[config.mk]
export PLATFORM = asap7
export DESIGN_NAME = lvds_sdr_word_rx
export DESIGN_NICKNAME = d
export VERILOG_FILES = /design/src/rtl/lvds_sdr_word_rx.sv
export SDC_FILE = /design/constraint.sdc
export NUM_CORES = 1
export LEC_CHECK = 0
export BUFFER_PORTS_ARGS = -buffer_cell BUFx2_ASAP7_75t_R
export CAP_MARGIN = 20
export CORE_MARGIN = 1.5
export CORE_UTILIZATION = 24
export CORNER = WC
export DETAILED_ROUTE_END_ITERATION = 8
export GPL_ROUTABILITY_DRIVEN = 1
export SETUP_SLACK_MARGIN = 50.0
export SLEW_MARGIN = 20
export SYNTH_ARGS = -nofsm -noshare
export SYNTH_HDL_FRONTEND = slang
export SYNTH_SLANG_ARGS = --single-unit
[constraint.sdc]
# times in ps, capacitances in fF
create_clock -name clk_lvds_sdr -period 880 [get_ports clk_lvds_sdr]
set_clock_uncertainty 15 [all_clocks]
set_input_delay 176 -clock clk_lvds_sdr [delete_from_list [all_inputs] [get_ports clk_lvds_sdr]]
set_output_delay 176 -clock clk_lvds_sdr [all_outputs]
set_load 10 [all_outputs]
[src/rtl/lvds_sdr_word_rx.sv]
// Per-lane SDR LVDS word receiver: deserialises the lane, bit-slips against the
// training pattern to find the word boundary, then emits aligned pixel words.
module lvds_sdr_word_rx #(
  parameter int unsigned       WORD_W        = 10,
  parameter logic [WORD_W-1:0] TRAIN_PATTERN = WORD_W'(10'h3A6),
  parameter int unsigned       LOCK_COUNT    = 16,
  parameter int unsigned       LOSS_COUNT    = 4
) (
  input  logic              clk_lvds_sdr,
  input  logic              rst_n,
  input  logic              ce,
  input  logic              sdr_din,
  input  logic              train_en,
  input  logic              realign,
  output logic [WORD_W-1:0] dout,
  output logic              dout_valid,
  output logic              locked,
  output logic [3:0]        slip_cnt,
  output logic              align_err
);

  localparam int unsigned CNT_W  = $clog2(WORD_W);
  localparam int unsigned MCNT_W = 8;
  localparam int unsigned ECNT_W = 4;

  typedef enum logic [1:0] {
    ST_SEARCH  = 2'd0,
    ST_CONFIRM = 2'd1,
    ST_LOCKED  = 2'd2
  } state_t;

  state_t              r_state;
  logic [WORD_W-2:0]   r_sr;
  logic [CNT_W-1:0]    r_bit_cnt;
  logic [MCNT_W-1:0]   r_match_cnt;
  logic [ECNT_W-1:0]   r_err_cnt;
  logic                r_slip_pend;

  logic [WORD_W-1:0]   w_word;
  logic                w_boundary;
  logic                w_match;
  logic [3:0]          w_slip_next;

  assign w_word      = {r_sr, sdr_din};
  assign w_boundary  = (r_bit_cnt == CNT_W'(WORD_W - 1));
  assign w_match     = (w_word == TRAIN_PATTERN);
  assign w_slip_next = (slip_cnt == 4'(WORD_W - 1)) ? 4'd0 : slip_cnt + 4'd1;

  // A slip is deferred to the cycle after the compare, where bit_cnt is held once.
  always_ff @(posedge clk_lvds_sdr or negedge rst_n) begin
    if (!rst_n) begin
      r_state     <= ST_SEARCH;
      r_sr        <= '0;
      r_bit_cnt   <= '0;
      r_match_cnt <= '0;
      r_err_cnt   <= '0;
      r_slip_pend <= 1'b0;
      dout        <= '0;
      dout_valid  <= 1'b0;
      locked      <= 1'b0;
      slip_cnt    <= '0;
      align_err   <= 1'b0;
    end else if (!ce) begin
      dout_valid <= 1'b0;
      align_err  <= 1'b0;
    end else begin
      r_sr       <= w_word[WORD_W-2:0];
      dout_valid <= 1'b0;
      align_err  <= 1'b0;
      if (realign) begin
        r_state     <= ST_SEARCH;
        r_bit_cnt   <= '0;
        r_match_cnt <= '0;
        r_err_cnt   <= '0;
        r_slip_pend <= 1'b0;
        locked      <= 1'b0;
        slip_cnt    <= '0;
      end else begin
        if (r_slip_pend) begin
          r_slip_pend <= 1'b0;
          slip_cnt    <= w_slip_next;
        end else if (w_boundary) begin
          r_bit_cnt <= '0;
        end else begin
          r_bit_cnt <= r_bit_cnt + CNT_W'(1);
        end

        if (w_boundary) begin
          case (r_state)
            ST_SEARCH: begin
              if (train_en) begin
                if (w_match) begin
                  r_state     <= ST_CONFIRM;
                  r_match_cnt <= MCNT_W'(1);
                end else begin
                  r_slip_pend <= 1'b1;
                end
              end
            end
            ST_CONFIRM: begin
              if (train_en) begin
                if (!w_match) begin
                  r_state     <= ST_SEARCH;
                  r_match_cnt <= '0;
                  r_slip_pend <= 1'b1;
                end else if (r_match_cnt == MCNT_W'(LOCK_COUNT - 1)) begin
                  r_state     <= ST_LOCKED;
                  r_match_cnt <= '0;
                  r_err_cnt   <= '0;
                  locked      <= 1'b1;
                end else begin
                  r_match_cnt <= r_match_cnt + MCNT_W'(1);
                end
              end
            end
            ST_LOCKED: begin
              dout       <= w_word;
              dout_valid <= 1'b1;
              if (train_en) begin
                if (w_match) begin
                  r_err_cnt <= '0;
                end else begin
                  align_err <= 1'b1;
                  if (r_err_cnt == ECNT_W'(LOSS_COUNT - 1)) begin
                    r_state     <= ST_SEARCH;
                    r_err_cnt   <= '0;
                    r_match_cnt <= '0;
                    locked      <= 1'b0;
                  end else begin
                    r_err_cnt <= r_err_cnt + ECNT_W'(1);
                  end
                end
              end
            end
            default: r_state <= ST_SEARCH;
          endcase
        end
      end
    end
  end

endmodule

==> out/results.tsv, run 1 <==
metric	value	unit
XOR/XNOR share of the synthesized area	1.29	%
Core ar.	151	µm²
Crit Path Class	primary input to register	
Synth cell types	31	
CTS sink cnt	45	
Detail Route Antenna Nets	0	
Worst EP arrival	603	ps
Setup TNS Final	0	ps
Peak Freq	1770	MHz
Max H-tree Level	2	
layout net count	343	
Mapped Cells	276	
Seq pwr share	40.9	%
largest net degree at the start of global routing	29	
Fillers	707	
RR Endpoint	r_match_cnt[7]	
Sw Ratio	40.6	%
crit path launch	realign	
Comb pwr share	36.1	%
Final Total Pwr	0.119	mW
yosys warns	1	
depth of the most critical reg-to-reg path	7	
Critical Path Sink	r_match_cnt[7]	
total global routing overflow	0	
worst path required time	920	ps
Adder-Cell Fraction of Synth Area	0	%
Crit. End Element	register	
DR vias/cell	6.32	
pwr dens	2750	nW/µm²
Final Core Density	28.7	%
Max clock buf depth	2	
register area share after synthesis	45.6	%
Worst VDD drop	1.08	mV
Slew @ Worst Pin	181	ps
DIE HEIGHT	15.5	µm
FF-to-FF setup slack	351	ps
RSZ-0062 raised after global routing	no	
status	complete, no violations	
wire length on M4	65	µm
Setup WS post-layout	317	ps
DIE WIDTH	15.5	µm
vias in the first global route	2436	
Synth Register Bits	45	
Max Cap Viol	0	
DP Worst Slack	236	ps
CP Launch Type	primary input	
clock transition at the registers of the reported paths	41	ps
I/O Pins	23	
internal power	0.0704	mW
ant diodes	0	
Setup Fix Bufs, Post-CTS	0	
GPL Wtd Cong	0.544	
M3 wire len	365	µm
fin crit share	64.0	%
cts bufs inserted	5	
Tmin final	563	ps
Slew HR	43.6	%
FP Rows	45	
Wirelength per Cell	1.74	µm
Compound-Gate Fraction of Synth Area	22.9	%
CTS resizes	0	
vias	2707	
largest family of logic cells by synthesized area	compound AO/OA/AOI/OAI gates	
Port Buffers	22	
DRC errors left	0	
clock root cell	BUFx4	
CTS tree	done	
P_sw	0.0485	mW
clock power share	23.0	%
Final Hold Viols	0	
M2 wire length	300	µm
Simple-Gate Fraction of Synth Area	21.5	%
syn avg cell area	0.135	µm²
Setup-failing EPs final	0	
first-pass GRT wire length	1200	µm
TritonRoute pass-1 iters	3	
fraction of layout cells with a size suffix above 1	23.4	%
Final HPWL DP	572	µm
R2R Path Start	r_state[1]	
worst min path class	register to register	
clock latency on the worst-skew pair	83	ps
Pleak	410	nW
GRT Util Overall	3.79	%
max-slew violations	0	
critical path fanouts, max	13	
synthesized cell area	37.4	µm²
initial core utilization	24.8	%
Total Wirelength	746	µm
DRT iter0 DRCs	51	
area grow syn2layout	16.0	%
Total Die Area	240	µm²
final hold slack	76.0	ps
hold buffers post-CTS	0	
-- Yosys cell counts --
master	n	area, µm²
OA21x2	26	2.65
INVx1	46	2.01
AND4x1	6	0.612
OA211x2	2	0.233
NAND2x1	21	1.84
OAI21x1	10	1.17
AND5x1	5	0.583
BUFx3	2	0.175
AOI22x1	1	0.146
AND3x1	10	0.875
OR3x1	11	0.962
AO21x1	27	2.36
DFFASRHQNx1	45	17.1
AOI21x1	8	0.933
OR4x1	5	0.510
BUFx2	10	0.729
XNOR2x2	2	0.321
OR2x2	5	0.437
BUFx6f	1	0.146
AO21x2	2	0.204
NOR3x1	3	0.481
AO32x1	2	0.233
AO31x2	1	0.233
AND2x2	8	0.700
BUFx4f	1	0.117
NOR2x1	8	0.700
TIEHIx1	1	0.0437
OAI22x1	1	0.146
OR5x1	3	0.350
AO22x1	2	0.262
XOR2x2	1	0.160
-- cell families after synthesis --
kind of cell	after synthesis
AOI/OAI and AO/OA	82
other	1
DFF	45
xor gates and xnor gates	3
and+or+nand+nor	85
buffers and inverters	60
-- cells in the final DEF, fill, tap and decap left out, types with 6 or more instances in the layout --
cell | netlist | final
AND3x1 | 10 | 10
INVx1 | 46 | 46
BUFx2 | 10 | 24
NAND2x1 | 21 | 21
AOI21x1 | 8 | 8
OR3x1 | 11 | 11
AND4x1 | 6 | 6
TIEHIx1 | 1 | 45
AND2x2 | 8 | 8
DFFASRHQNx1 | 45 | 45
AO21x1 | 27 | 27
NOR2x1 | 8 | 8
OA21x2 | 26 | 26
OAI21x1 | 10 | 10
-- routing by layer --
layer	global-route usage, %	part of all wire (%)
M5	0.904	2.0
M6	0	0
M2	8.49	40
M3	7.52	49
M7	0	0
M4	1.49	8.7
-- power by group through the flow --
stage	Sequential, mW	Combinational, mW	Clock [mW]
after floorplan	0.0478	0.0388	0
after global placement	0.0497	0.0427	0
after detailed placement	0.0498	0.0430	0
after CTS	0.0487	0.0431	0.0285
after global routing	0.0493	0.0453	0.0298
final	0.0488	0.0431	0.0274
-- layout make-up --
cell class / count / area (µm²) / area share, %
clock buffers: 6 / 0.685 / 1.58
repair buffers: 24 / 1.75 / 4.03
well taps: 90 / 2.62 / 6.05
clock inverters: 2 / 0.160 / 0.370
inverters: 46 / 2.01 / 4.64
tie cells: 45 / 1.97 / 4.54
multi-input cells: 170 / 17.1 / 39.4
flip-flops and latches: 45 / 17.1 / 39.3
-- worst max-delay path, stage by stage --
cell	delay (ps)
BUFx2	45
INVx1	81
AND3x1	112
AOI22x1	34
AND4x1	37
BUFx2	58
AOI21x1	23
OR2x2	33
-- worst min path at each step --
stage,end,slack [ps],startpoint,cells past startpoint
5_1_grt,r_bit_cnt[1],79,r_bit_cnt[1],1
4_1_cts,slip_cnt[2],77,slip_cnt[2],1
3_3_place_gp,slip_cnt[2],77,slip_cnt[2],1
2_1_floorplan,r_bit_cnt[1],72,r_bit_cnt[1],1
6_report,r_bit_cnt[1],76,r_bit_cnt[1],1
3_5_place_dp,r_bit_cnt[1],78,r_bit_cnt[1],1
-- metrics by stage --
| step | cell area [µm²] | std cells |
|---|---|---|
| 2_1_floorplan | 39.3 | 320 |
| 3_3_place_gp | 42.5 | 420 |
| 3_5_place_dp | 42.5 | 420 |
| 4_1_cts | 43.4 | 428 |
| 5_1_grt | 43.4 | 428 |
| 6_report | 43.4 | 428 |
-- sequential cells by signal, summed over array words and instances (netlist names), 2 cells and up --
name,flops
dout,10
r_sr,9
r_match_cnt,8
r_bit_cnt,4
r_err_cnt,4
slip_cnt,4
r_state,2
Power figures use the tool's default switching activity.
==> inputs of run 2 (changes only) <==
==> constraint.sdc (replaced) <==
# times in ps, capacitances in fF
create_clock -name clk_lvds_sdr -period 550 [get_ports clk_lvds_sdr]
set_clock_uncertainty 15 [all_clocks]
set_input_delay 110 -clock clk_lvds_sdr [delete_from_list [all_inputs] [get_ports clk_lvds_sdr]]
set_output_delay 110 -clock clk_lvds_sdr [all_outputs]
set_load 10 [all_outputs]
==> out/results.tsv, run 2 (synthesis gave the netlist of run 1 again) <==
metric	value	unit
status	complete, no violations	
total global routing overflow	0	
Tmin final	482	ps
worst min path class	primary input to register	
most frequent cells in the layout	46 x INVx1, 45 x DFFASRHQNx1, 45 x TIEHIx1	
pwr dens	4410	nW/µm²
clock transition at the registers of the reported paths	40	ps
layout net count	352	
Core ar.	151	µm²
clock latency on the worst-skew pair	82	ps
Crit. End Element	register	
critical path fanouts, max	10	
Pleak	422	nW
DRT iter0 DRCs	79	
Slew @ Worst Pin	198	ps
top flop regs	dout (10), r_sr (9), r_match_cnt (8)	
FP Rows	45	
Worst VDD drop	1.42	mV
FF-to-FF setup slack	68	ps
ant diodes	0	
Setup-failing EPs final	0	
Max H-tree Level	2	
max-slew violations	0	
Crit Path Class	register to register	
Hold Crit Start	sdr_din	
WHS Path Cells	2	
I/O Pins	23	
cts bufs inserted	5	
DRC errors left	0	
CP Launch Type	register	
depth of the most critical reg-to-reg path	6	
RSZ-0062 raised after global routing	no	
Max clock buf depth	2	
max reg flops	10	
GPL Wtd Cong	0.533	
Final Total Pwr	0.194	mW
RR Endpoint	r_match_cnt[0]	
Max Cap Viol	0	
CTS tree	done	
Worst Hold Path EP	r_sr[0]	
TritonRoute pass-1 iters	4	
vias	2641	
CTS sink cnt	45	
Peak Freq	2070	MHz
DIE HEIGHT	15.5	µm
Final HPWL DP	541	µm
Detail Route Antenna Nets	0	
Total Wirelength	718	µm
first-pass GRT wire length	1180	µm
fin crit share	87.6	%
initial core utilization	24.8	%
DR vias/cell	6.04	
Final Hold Viols	0	
Port Buffers	22	
most common cell after layout, fill and taps aside	INVx1	
Worst EP arrival	522	ps
GRT Util Overall	3.65	%
hold buffers post-CTS	0	
DIE WIDTH	15.5	µm
worst path required time	590	ps
largest net degree at the start of global routing	30	
clock root cell	BUFx4	
area grow syn2layout	17.8	%
Largest Register	dout	
Slew HR	38.1	%
R2R Path Start	r_sr[7]	
vias in the first global route	2446	
Setup TNS Final	0	ps
Total Die Area	240	µm²
fraction of layout cells with a size suffix above 1	25.6	%
Wirelength per Cell	1.64	µm
-- run 2: cell types whose count changed in the layout (fill, tap and decap cells not counted), sizes merged --
cell  change
BUF      +10
INV       -1
-- run 2: through the flow --
stage,cells,hold WS (ps),worst slack [ps],area [µm²],utilization [%]
after floorplan,320,66.8,64.9,39.3,-
after global placement,425,75.9,44.1,42.9,28.4
after detailed placement,425,76.2,37.7,42.9,28.4
after CTS,433,41.3,66.7,43.7,29.0
after global routing,437,38.4,51.4,44.0,29.2
final,437,41.4,67.9,44.0,29.2
-- run 2: worst max path at each step --
stage	from	end	slack (ps)	cells past startpoint
2_1_floorplan	r_match_cnt[1]	r_err_cnt[1]	65	7
3_3_place_gp	sdr_din	r_match_cnt[0]	44	7
3_5_place_dp	sdr_din	r_match_cnt[5]	38	7
4_1_cts	r_sr[7]	r_match_cnt[5]	67	6
5_1_grt	r_sr[7]	r_match_cnt[0]	51	6
6_report	r_sr[7]	r_match_cnt[0]	68	6
-- run 2: layer usage --
metal  track usage [%]  routed length, µm  vias up
M7                   0                  0        -
M6                   0                  0        0
M5               0.720                 10        0
M4                1.15                 47       17
M3                7.35                358      107
M2                8.49                301     1493
M1                   -                  -     1024
-- run 2: repair_timing --
action                     4_1_cts  5_1_grt
setup endpoints to repair        0        4
setup buffers                    0        4
resized for setup                0        1
-- run 2: power breakdown --
group | internal (mW) | switching [mW]
combinational | 0.0305 | 0.0435
clock | 0.0196 | 0.0240
sequential | 0.0665 | 0.00984
-- run 2: final cells by class --
| type | count | area (µm²) |
|---|---|---|
| Clock buffer | 7 | 0.758 |
| Clock inverter | 1 | 0.0729 |
| Fill cell | 705 | 107 |
| Inverter | 46 | 2.01 |
| Multi-Input combinational cell | 170 | 17.1 |
| Sequential cell | 45 | 17.1 |
| Tap cell | 90 | 2.62 |
| Tie cell | 45 | 1.97 |
| Timing Repair Buffer | 33 | 2.43 |
-- run 2: critical path: stages, from the launching register on --
cell	delay, ps
DFFASRHQNx1	111
OR4x1	75
NOR3x1	49
AO21x1	43
AND4x1	48
BUFx2	64
OA21x2	48
